==> config.mk <==
export PLATFORM = ihp-sg13g2
export DESIGN_NAME = apb_slave_regfile
export DESIGN_NICKNAME = d
export VERILOG_FILES = /design/src/rtl/apb_pkg.sv /design/src/rtl/apb_regfile.sv /design/src/rtl/apb_slave_regfile.sv
export SDC_FILE = /design/constraint.sdc
export NUM_CORES = 1
export LEC_CHECK = 0
export BUFFER_PORTS_ARGS = -buffer_cell sg13g2_buf_2
export CAP_MARGIN = 30
export CORE_MARGIN = 25
export CORE_UTILIZATION = 40
export CTS_CLUSTER_SIZE = 8
export DETAILED_ROUTE_END_ITERATION = 6
export SLEW_MARGIN = 20
export SYNTH_ARGS = -nofsm -noshare
export SYNTH_HDL_FRONTEND = slang
export SYNTH_SLANG_ARGS = --single-unit
==> constraint.sdc <==
create_clock -name pclk -period 3.2 [get_ports pclk]
set_clock_uncertainty 0.1 [all_clocks]
set_input_delay 0.48 -clock pclk [delete_from_list [all_inputs] [get_ports pclk]]
set_output_delay 0.48 -clock pclk [all_outputs]
set_load 0.01 [all_outputs]
==> src/rtl/apb_pkg.sv <==
`default_nettype none
// ============================================================================
// Module      : apb_pkg
// Description : Shared APB bus widths, FSM state encoding and response codes.
// Revision    : 1.0 - initial release
// ============================================================================
package apb_pkg;

  localparam int APB_ADDR_W = 32;
  localparam int APB_DATA_W = 32;
  localparam int APB_STRB_W = APB_DATA_W / 8;
  localparam int CNT_W      = 4;

  localparam logic [0:0] ST_IDLE   = 1'b0;
  localparam logic [0:0] ST_ACCESS = 1'b1;

  localparam logic ERR_NONE   = 1'b0;
  localparam logic ERR_DECODE = 1'b1;

endpackage : apb_pkg
`default_nettype wire

==> src/rtl/apb_regfile.sv <==
`default_nettype none
// ============================================================================
// Module      : apb_regfile
// Description : NUM_REGS x 32-bit storage, byte-enabled write, async read.
// Revision    : 1.0 - initial release
// ============================================================================
module apb_regfile
  import apb_pkg::*;
#(
  parameter int NUM_REGS = 16,
  parameter int IDX_W    = $clog2(NUM_REGS)
) (
  input  logic                  pclk,
  input  logic                  preset,
  input  logic                  we,
  input  logic [IDX_W-1:0]      waddr,
  input  logic [APB_DATA_W-1:0] wdata,
  input  logic [APB_STRB_W-1:0] wbe,
  input  logic [IDX_W-1:0]      raddr,
  output logic [APB_DATA_W-1:0] rdata
);

  logic [APB_DATA_W-1:0] r_mem [NUM_REGS];

  always_ff @(posedge pclk) begin
    if (preset) begin
      for (int i = 0; i < NUM_REGS; i++) begin
        r_mem[i] <= '0;
      end
    end else if (we) begin
      for (int b = 0; b < APB_STRB_W; b++) begin
        if (wbe[b]) begin
          r_mem[waddr][8*b +: 8] <= wdata[8*b +: 8];
        end
      end
    end
  end

  assign rdata = r_mem[raddr];

endmodule : apb_regfile
`default_nettype wire

==> src/rtl/apb_slave_regfile.sv <==
`default_nettype none
// ============================================================================
// Module      : apb_slave_regfile
// Description : APB completer with programmable wait states fronting a
//               register bank. Optional macro APB_SLV_PSTRB_EN adds pstrb.
// Revision    : 1.0 - initial release
// ============================================================================
module apb_slave_regfile
  import apb_pkg::*;
#(
  parameter int NUM_REGS    = 16,
  parameter int WAIT_CYCLES = 0
) (
  input  logic                  pclk,
  input  logic                  preset,
  input  logic                  psel,
  input  logic                  penable,
  input  logic                  pwrite,
  input  logic [APB_ADDR_W-1:0] paddr,
  input  logic [APB_DATA_W-1:0] pwdata,
`ifdef APB_SLV_PSTRB_EN
  input  logic [APB_STRB_W-1:0] pstrb,
`endif
  output logic [APB_DATA_W-1:0] prdata,
  output logic                  pready,
  output logic                  pslverr
);

  localparam int              c_IDX_W = $clog2(NUM_REGS);
  localparam logic [CNT_W-1:0] c_WAIT = CNT_W'(WAIT_CYCLES);

  logic [0:0]            r_state;
  logic [CNT_W-1:0]      r_cnt;
  logic [APB_ADDR_W-1:0] r_addr;
  logic                  r_write;

  logic                  w_err;
  logic                  w_last;
  logic                  w_pready;
  logic                  w_we;
  logic [c_IDX_W-1:0]    w_idx;
  logic [APB_STRB_W-1:0] w_be;
  logic [APB_DATA_W-1:0] w_rdata;

  // Anything above the bank or not word-aligned is a decode error.
  assign w_err    = (r_addr[1:0] != 2'b00) ||
                    (r_addr[APB_ADDR_W-1:2+c_IDX_W] != '0);
  assign w_idx    = r_addr[2 +: c_IDX_W];
  assign w_last   = (r_state == ST_ACCESS) && (r_cnt == '0);
  assign w_pready = w_last && psel && penable;
  assign w_we     = w_pready && r_write && !w_err;

`ifdef APB_SLV_PSTRB_EN
  assign w_be = pstrb;
`else
  assign w_be = '1;
`endif

  always_ff @(posedge pclk) begin
    if (preset) begin
      r_state <= ST_IDLE;
      r_cnt   <= '0;
      r_addr  <= '0;
      r_write <= 1'b0;
    end else begin
      case (r_state)
        ST_IDLE: begin
          if (psel && !penable) begin
            r_state <= ST_ACCESS;
            r_cnt   <= c_WAIT;
            r_addr  <= paddr;
            r_write <= pwrite;
          end
        end
        ST_ACCESS: begin
          // Dropping psel/penable before pready abandons the transfer.
          if (!(psel && penable)) begin
            r_state <= ST_IDLE;
          end else if (r_cnt != '0) begin
            r_cnt <= r_cnt - 1'b1;
          end else begin
            r_state <= ST_IDLE;
          end
        end
        default: r_state <= ST_IDLE;
      endcase
    end
  end

  apb_regfile #(
    .NUM_REGS (NUM_REGS),
    .IDX_W    (c_IDX_W)
  ) u_regfile (
    .pclk   (pclk),
    .preset (preset),
    .we     (w_we),
    .waddr  (w_idx),
    .wdata  (pwdata),
    .wbe    (w_be),
    .raddr  (w_idx),
    .rdata  (w_rdata)
  );

  assign pready  = w_pready;
  assign pslverr = (w_last && w_err) ? ERR_DECODE : ERR_NONE;
  assign prdata  = (w_last && !r_write && !w_err) ? w_rdata : '0;

endmodule : apb_slave_regfile
`default_nettype wire

* Word-level counts from Yosys, hierarchy flattened *
Memory sizes are Yosys's and may differ from the RTL's. A register that Yosys moved wholly into a read port is not among the register bits.
Cells that the tools add are included.

word-level totals
  register bits after elaboration = 38
  memory bits (writable) = 512
  input bits = 69
  memories = 1

cells by class
  $add $sub $neg = 1
  equal/unequal tests = 3
  mux-type cells = 20
  bitwise logic cells = 1
  reductions and logical operators = 21

memories
  name             words  width  rd ports  clocked after memory_dff  write ports  RTL line           source
  u_regfile.r_mem  16     32     1         1                         16           apb_regfile.sv:23  logic [APB_DATA_W-1:0] r_mem [NUM_REGS];

operators with widths
  operator             number
  $mux 32              2
  $reduce_or 32->1     1
  $reduce_bool 26->1   1
  $mux 4               6
  $logic_and 1x1->1    10
  $mux 1               10
  $pmux 4 s2           1
  $logic_not 4->1      1
  $ne 2x1->1 const B   2
  $reduce_bool 4->1    1
  $sub 4x1->4 const B  1
  $logic_not 1->1      3
  $reduce_and 3->1     1
  $ne 2x2->1 const B   1
  $pmux 1 s2           1
  $reduce_and 2->1     1
  $reduce_bool 2->1    1
  $logic_or 1x1->1     1
  $not 1->1            1

* Logic depth before layout (Yosys ltp) *
Gate-level depths: netlist (run 1).

  depth in word-level cells = 11
  gate-level depth with buffers = 9
  depth with buffers taken out = 4

* By module *
Synthesis (run 1) repeated with hierarchy kept, for this count alone.

second synthesis, totals
  cell total of the unflattened synthesis = 2375
  area total of the unflattened synthesis = 52651.4 µm²

modules (own cells, without submodules)
  module             instances  cells an instance  area an instance (µm²)
  apb_regfile        1          2101               48487.4
  apb_slave_regfile  1          274                4164.0

* Worst setup path before layout (run 1) *
No wires, ideal clock.

  path type = flip-flop to output port
  start = register (tool-made name)
  end = output prdata[0]
  arrival time = 1.118 ns
  setup slack = 1.502 ns
  cell stages (with the launch flop) = 7
  path buffers = 3
  cells stage by stage = dfrbpq_1 > buf_2 > buf_4 > buf_4 > mux4_1 > mux4_1 > nor2b_1

RTL lines
  what              RTL line                 source
  end: declaration  apb_slave_regfile.sv:24  output logic [APB_DATA_W-1:0] prdata,

* Worst setup path in the final report (run 1) *
  start = register r_cnt[0]
  end = output prdata[8]

on the way
  longest elaborated chain between the ends = 5

RTL lines
  what                             RTL line                  source
  start: declaration               apb_slave_regfile.sv:33   logic [CNT_W-1:0] r_cnt;
  start signal: assignment         apb_slave_regfile.sv:70   r_cnt <= c_WAIT;
  start signal: assignment         apb_slave_regfile.sv:80   r_cnt <= r_cnt - 1'b1;
  $logic_not 4->1                  apb_slave_regfile.sv:49   assign w_last = (r_state == ST_ACCESS) && (r_cnt == '0);
  $logic_and 1x1->1                apb_slave_regfile.sv:49
  $logic_and 1x1->1 (2 in series)  apb_slave_regfile.sv:106  assign prdata = (w_last && !r_write && !w_err) ? w_rdata : '0;
  $mux 32                          apb_slave_regfile.sv:106

No other way between the ends.

==> results of run 1 <==
## how the worst max path moves through the flow
stage,start,end,slack (ns),cells after the start
detailed placement,psel,u_regfile.r_mem[7][16]$_SDFFCE_PN0P_,0.33,7
global placement,psel,u_regfile.r_mem[7][25]$_SDFFCE_PN0P_,0.39,7
CTS,r_addr[27]$_SDFFE_PP0P_,prdata[15],0.31,7
floorplan,register,prdata[0],1.50,6
global route,r_addr[8]$_SDFFE_PP0P_,prdata[13],0.19,7
finish,r_cnt[0]$_SDFFE_PP0P_,prdata[8],0.45,7
## state kept, by name, summed over array words and instances, names as in the netlist, named ones only
signal	flops
r_addr	32
r_state	1
r_cnt	4
r_write	1
u_regfile.r_mem	512
## report_power, final
| group | total [mW] | switching [mW] | internal [mW] |
|---|---|---|---|
| sequential | 9.43 | 0.0139 | 9.41 |
| combinational | 0.604 | 0.346 | 0.257 |
| clock | 6.63 | 2.18 | 4.44 |
| total | 16.7 | 2.54 | 14.1 |
## cell type report
type | instances | area share
Clock buffer | 98 | 0.0723
Inverter | 4 | 0.000354
Multi-Input combinational cell | 1459 | 0.365
Sequential cell | 554 | 0.441
Tie cell | 554 | 0.0654
Timing Repair Buffer | 432 | 0.0560
## layout by cell type (no fill, tap or decap), types with 2 or more instances in the layout
| cell | Yosys | final |
|---|---|---|
| mux2_1 | 555 | 555 |
| dfrbpq_1 | 554 | 554 |
| tiehi | 1 | 554 |
| nor2b_1 | 524 | 524 |
| buf_1 | 157 | 290 |
| mux4_1 | 139 | 139 |
| buf_2 | 38 | 134 |
| buf_16 | 22 | 98 |
| nand2_1 | 91 | 91 |
| a21oi_1 | 57 | 57 |
| nand2b_1 | 27 | 27 |
| nor4_2 | 16 | 16 |
| nand4_1 | 16 | 16 |
| nor4_1 | 8 | 8 |
| buf_4 | 41 | 7 |
| nor3_1 | 6 | 6 |
| inv_1 | 4 | 4 |
| nor2_1 | 4 | 4 |
| nand3_1 | 2 | 2 |
| or2_1 | 2 | 2 |
| and2_1 | 2 | 2 |
| o21ai_1 | 2 | 2 |
## tightest hold or removal path, cell delays in order, from the launching register on
cell      delay (ns)
dfrbpq_1        0.18
inv_1           0.04
nor3_1          0.03
## kinds of logic after synthesis
logic type | share of synthesized area
flops | 0.514
compound gates | 0.0108
simple gates | 0.122
buf+inv | 0.0622
other cells | 0.000137
mux | 0.291
## routing by layer
| metal | share of wire | GRT usage | up-vias |
|---|---|---|---|
| Metal5 | 0 | 0 | - |
| Metal4 | 0.0096 | 0.000415 | 0 |
| Metal3 | 0.45 | 0.127 | 134 |
| Metal2 | 0.54 | 0.184 | 8337 |
| Metal1 | - | - | 9569 |
==> impl_metrics.toml, run 1 <==
[synth]
syn_avg_cell_area_um2 = 23.1
yosysMostFrequentCell = "mux2_1"
syn_area_um2 = 52800
yosys_warnings = 1
yosys-top-cells-area = "dfrbpq_1 51%, mux2_1 19%, mux4_1 10%"
yosysTopAreaCell = "dfrbpq_1"
synthCells = 2284
ys_ff_latch = 554
yosys_most_used_dff = "dfrbpq_1"
ys_seq_area_frac = 0.514
yosysUniqueCellTypes = 31
synth_common_cells = "555 x mux2_1, 554 x dfrbpq_1, 524 x nor2b_1"
synth.top_cell.area_share = 0.514

[worst_setup_path]
r2r_end = "u_regfile.r_mem[7][19]$_SDFFCE_PN0P_"
slowest_stage = "nand3_1"
cp_data_arrival_time_ns = 2.17
ff2ff_path_depth = 6
required_ns = 2.62
critPathTopFamily = "simple AND/OR/NAND/NOR gates"
path_buf_inv = 3
path_cells = "or4_1 > nor3_1 > nand3_1 > buf_2 > buf_1 > a21oi_1 > buf_2"
crit_top_cell = "buf_2"
endpoint_kind = "output port"
start_kind = "register"
slowest_delay_ns = 0.39
critical_path_class = "reg -> out"
r2r-start = "r_state$_SDFF_PP0_"
r2r_setup_slack_ns = 0.71
crit_fanout = 8

[routing]
drc = 0
wl_metal3_um = 45700
postRouteAntennaNets = 0
drt_iter0_markers = 668
drt_first_pass_iters = 4
num_vias = 18000
via_per_inst = 5.82
wl_metal4_um = 972
wl_metal2_um = 54500
wl_per_cell_um = 32.6
drt-total-wl_um = 101000

[worst_hold_path]
worstHoldEndpoint = "r_cnt[3]$_SDFFE_PP0P_"
hp-class = "reg -> reg"
hold_depth = 2
min_from = "r_cnt[3]$_SDFFE_PP0P_"

[pwr]
p_per_area_nw_per_um2 = 271
p_total_mw = 16.7
peakVddDrop_mv = 5.78
leakagePower_nw = 4670

[global_routing]
antenna_found_initial = 0
grt_max_degree = 17
grt_pass1_wl_um = 153000
grt_use_total = 0.0765
overflow = 0
grt_pass1_vias = 20100

[clock_tree]
cts_hold_buffers = 0
cts-htree-levels = 4
cts_tree = "built"
cts_root_buffer = "buf_16"
cts_sinks = 554
clockBufferDepth = 3
cts_resized = 0
postCtsSetupBuffers = 0
numCtsBuffers = 87
clk_latency_ns = 0.33
cts.clk_slew.worst_paths_ns = 0.02

[layout]
multi_input_area_um2 = 22400
fillers = 7258
fin_area_um2 = 61500
regArea_um2 = 27100
area.growth.synth_to_final_pct = 16.3
stdcell_count = 3101
layout-drive-gt1-share = 0.0826
utilization = 0.472
insertedDiodeCount = 0
nets = 3161

[timing]
fmax_ghz = 0.363
rsz0062_at_grt = "false"
worst_pin_slew_ns = 0.840
hold_viol_final = 0
slew_viol_final = 0
finalSetupViolCount = 0
tns_ns = 0
max_slew_margin = 0.665
hold_ws_ns = 0.193
drv_fanout = 1
layout_setup_ws_ns = 0.448
fin_crit_sh = 0.860
post-route-min-period_ns = 2.75

[placed_design]
place_ws_ns = 0.331
routabilityCongestion = 0.487
dpl_cell_area_um2 = 57000
place_inst = 3003
io_buffer_count = 102
dpl.hpwl_um = 74900

[floorplan]
num_tap_cells = 0
dieArea_um2 = 171000
dieWidth_um = 413
start_util = 0.406
row_count = 95
io_pins = 103
core_region_area_um2 = 130000
die_y_um = 413

[outcome]
violations = "fanout limit"
status = "complete, but fails checks"

[flow_run]
max_cap_viol_count = 0
Power figures use the tool's default switching activity.
==> run 2: changes to the inputs <==
--- a/config.mk
+++ b/config.mk
@@ -14,4 +14,5 @@
 export SLEW_MARGIN = 20
 export SYNTH_ARGS = -nofsm -noshare
 export SYNTH_HDL_FRONTEND = slang
+export SYNTH_HIERARCHICAL = 1
 export SYNTH_SLANG_ARGS = --single-unit
==> run 2 against run 1 <==
The flow still finishes with violations (fanout limit). Clock-buffer cell count down 1. Via count grew 4.0%. Utilization rose by 0.15 points. Global-route usage grew 0.068 points. First-iteration DRC count down 2.5%.
==> impl_metrics.toml, run 2 <==
[layout]
multi_input_area_um2 = 22400
top_register = "u_regfile/r_mem"
regArea_um2 = 26900
stdcell_count = 3186
largest_reg_flops = 512
reg_top3 = "u_regfile/r_mem (512), r_addr (32), r_cnt (4)"
final_common_cell = "tiehi"
layout-drive-gt1-share = 0.0866
insertedDiodeCount = 0
final_cell_mix = "554 x tiehi, 550 x dfrbpq_1, 517 x nor2b_1"
utilization = 0.473
nets = 3245
area.growth.synth_to_final_pct = 16.8
fillers = 7232

[floorplan]
core_region_area_um2 = 130000
die_y_um = 413
dieWidth_um = 413
dieArea_um2 = 170000
num_tap_cells = 0
io_pins = 103
start_util = 0.405
row_count = 95

[pwr]
combPwrFrac = 0.038
p_sw_frac = 0.154
internal_power_mw = 14.0
clkPwrFrac = 0.396
p_per_area_nw_per_um2 = 268
leakagePower_nw = 4640
p_sw_mw = 2.54
seq_power_share = 0.566
peakVddDrop_mv = 7.84

[worst_setup_path]
ff2ff_path_depth = 10
cp_data_arrival_time_ns = 2.27
crit_fanout = 8
required_ns = 2.62
path_cells = "buf_1 > nor2b_1 > buf_1 > buf_2 > a22oi_1 > nand2_1 > inv_1 > nor4_2 > buf_2"
r2r-start = "r_addr[8]$_SDFFE_PP0P_"
critical_path_class = "reg -> out"
slowest_delay_ns = 0.43
slowest_stage = "nor2b_1"
startpoint = "r_addr[3]$_SDFFE_PP0P_"
r2r_setup_slack_ns = 0.53
crit_cells = 9
r2r_end = "u_regfile/r_mem[9][24]$_SDFFCE_PN0P_"
cp-endpoint = "prdata[14]"
start_kind = "register"
path_buf_inv = 5
endpoint_kind = "output port"
critPathTopFamily = "buffers and inverters"

[synth]
synthCells = 2375
muxShareOfSynthArea = 0.269
synth_comb_area_leader = "multiplexers"
synth.top_cell.area_share = 0.512
synth_common_cells = "550 x dfrbpq_1, 517 x nor2b_1, 512 x mux2_1"
yosys_warnings = 4
yosysMostFrequentCell = "dfrbpq_1"
ys_seq_area_frac = 0.512
synth_xor_area_frac = 0.000276
syn_area_um2 = 52700
yosysTopAreaCell = "dfrbpq_1"
ys_ff_latch = 550
synth_compound_area_frac = 0.0201
syn_avg_cell_area_um2 = 22.2
yosysUniqueCellTypes = 30
yosys_most_used_dff = "dfrbpq_1"
synthSimpleGateAreaFrac = 0.136
yosys-top-cells-area = "dfrbpq_1 51%, mux2_1 18%, mux4_1 9.3%"

[global_routing]
grt_pass1_wl_um = 154000
overflow = 0
grt_pass1_vias = 20600
grt_use_total = 0.0772
grt_max_degree = 17
antenna_found_initial = 0

[routing]
wl_metal4_um = 1320
num_vias = 18800
wl_metal3_um = 46600
postRouteAntennaNets = 0
drt-total-wl_um = 103000
drc = 0
wl_metal2_um = 54700
drt_iter0_markers = 651
wl_per_cell_um = 32.2
drt_first_pass_iters = 4
via_per_inst = 5.89

[placed_design]
place_ws_ns = 0.525
routabilityCongestion = 0.503
dpl.hpwl_um = 76100
place_inst = 3088
io_buffer_count = 102

[clock_tree]
cts_root_buffer = "buf_16"
cts_sinks = 550
numCtsBuffers = 86
cts_tree = "built"
cts.clk_slew.worst_paths_ns = 0.02
clockBufferDepth = 3
clk_latency_ns = 0.34
cts-htree-levels = 4

[timing]
layout_setup_ws_ns = 0.349
rsz0062_at_grt = "false"
fin_crit_sh = 0.891
finalSetupViolCount = 0
max_slew_margin = 0.794
slew_viol_final = 0
hold_viol_final = 0
tns_ns = 0
fmax_ghz = 0.351
post-route-min-period_ns = 2.85
worst_pin_slew_ns = 0.517
drv_fanout = 1

[outcome]
status = "complete, but fails checks"
violations = "fanout limit"

[worst_hold_path]
hp-class = "reg -> reg"

[flow_run]
max_cap_viol_count = 0
## run 2: cell types whose count changed after synthesis, sizes merged, moves of 18 or more
cell	delta
a22oi	+64
nor3	+56
mux2	-43
inv	+31
a21oi	-21
nand2b	-20
buf	+18
## run 2: routing by layer
layer / global-route usage / vias to the layer above / part of all wire
Metal5: 0 / - / 0
Metal4: 0.000563 / 0 / 0.013
Metal3: 0.129 / 193 / 0.45
Metal2: 0.185 / 8722 / 0.53
Metal1: - / 9854 / -
## run 2: cell families after synthesis
| logic type | Yosys count |
|---|---|
| compound gates | 104 |
| other cells | 2 |
| mux | 640 |
| xor+xnor | 1 |
| simple gates | 759 |
| buf+inv | 319 |
| flops | 550 |
## run 2: what timing repair did
action | CTS | global route
hold buffers | 0 | 0
setup endpoints to repair | 0 | 9
gates resized for setup | 0 | 1
setup buffers | 0 | 0
## run 2: final cells by class
cell class	count	area share
Tie cell	554	0.0654
Timing Repair Buffer	445	0.0577
Sequential cell	550	0.438
Clock buffer	97	0.0715
Multi-Input combinational cell	1504	0.364
Clock inverter	1	0.000118
Inverter	35	0.00310
## run 2: worst reg2reg max path: cells and delay by family, from the launching register on
family / cells / stage delay, ns
and+or+nand+nor: 6 / 1.26
muxes: 1 / 0.25
DFF: 1 / 0.18
buffers and inverters: 3 / 0.77
## run 2: worst min-delay path by stage
stage               depth (start not counted)                    start  slack, ns                      end
floorplan                                   2    r_cnt[3]$_SDFFE_PP0P_       0.17    r_cnt[3]$_SDFFE_PP0P_
global placement                            2  r_addr[20]$_SDFFE_PP0P_       0.19  r_addr[20]$_SDFFE_PP0P_
detailed placement                          2  r_addr[17]$_SDFFE_PP0P_       0.19  r_addr[17]$_SDFFE_PP0P_
CTS                                         3                 paddr[9]       0.15   r_addr[9]$_SDFFE_PP0P_
global route                                3                 paddr[4]       0.14   r_addr[4]$_SDFFE_PP0P_
finish                                      2  r_addr[22]$_SDFFE_PP0P_       0.20  r_addr[22]$_SDFFE_PP0P_
## run 2: power groups by stage
stage | Combinational, mW | Clock [mW] | Sequential [mW]
final | 0.621 | 6.55 | 9.35
after global routing | 0.677 | 6.87 | 9.35
after CTS | 0.611 | 6.62 | 9.35
after detailed placement | 0.610 | 0 | 9.42
after global placement | 0.603 | 0 | 9.42
after floorplan | 0.458 | 0 | 9.42
## run 2: per-stage QoR
stage / hold slack [ns] / total power [mW] / cell area (um2)
after global placement: 0.188 / 10.0 / 57100
final: 0.201 / 16.5 / 61500
after global routing: 0.144 / 16.9 / 61500
after floorplan: 0.174 / 9.88 / 56700
after detailed placement: 0.193 / 10.0 / 57100
after CTS: 0.153 / 16.6 / 61500
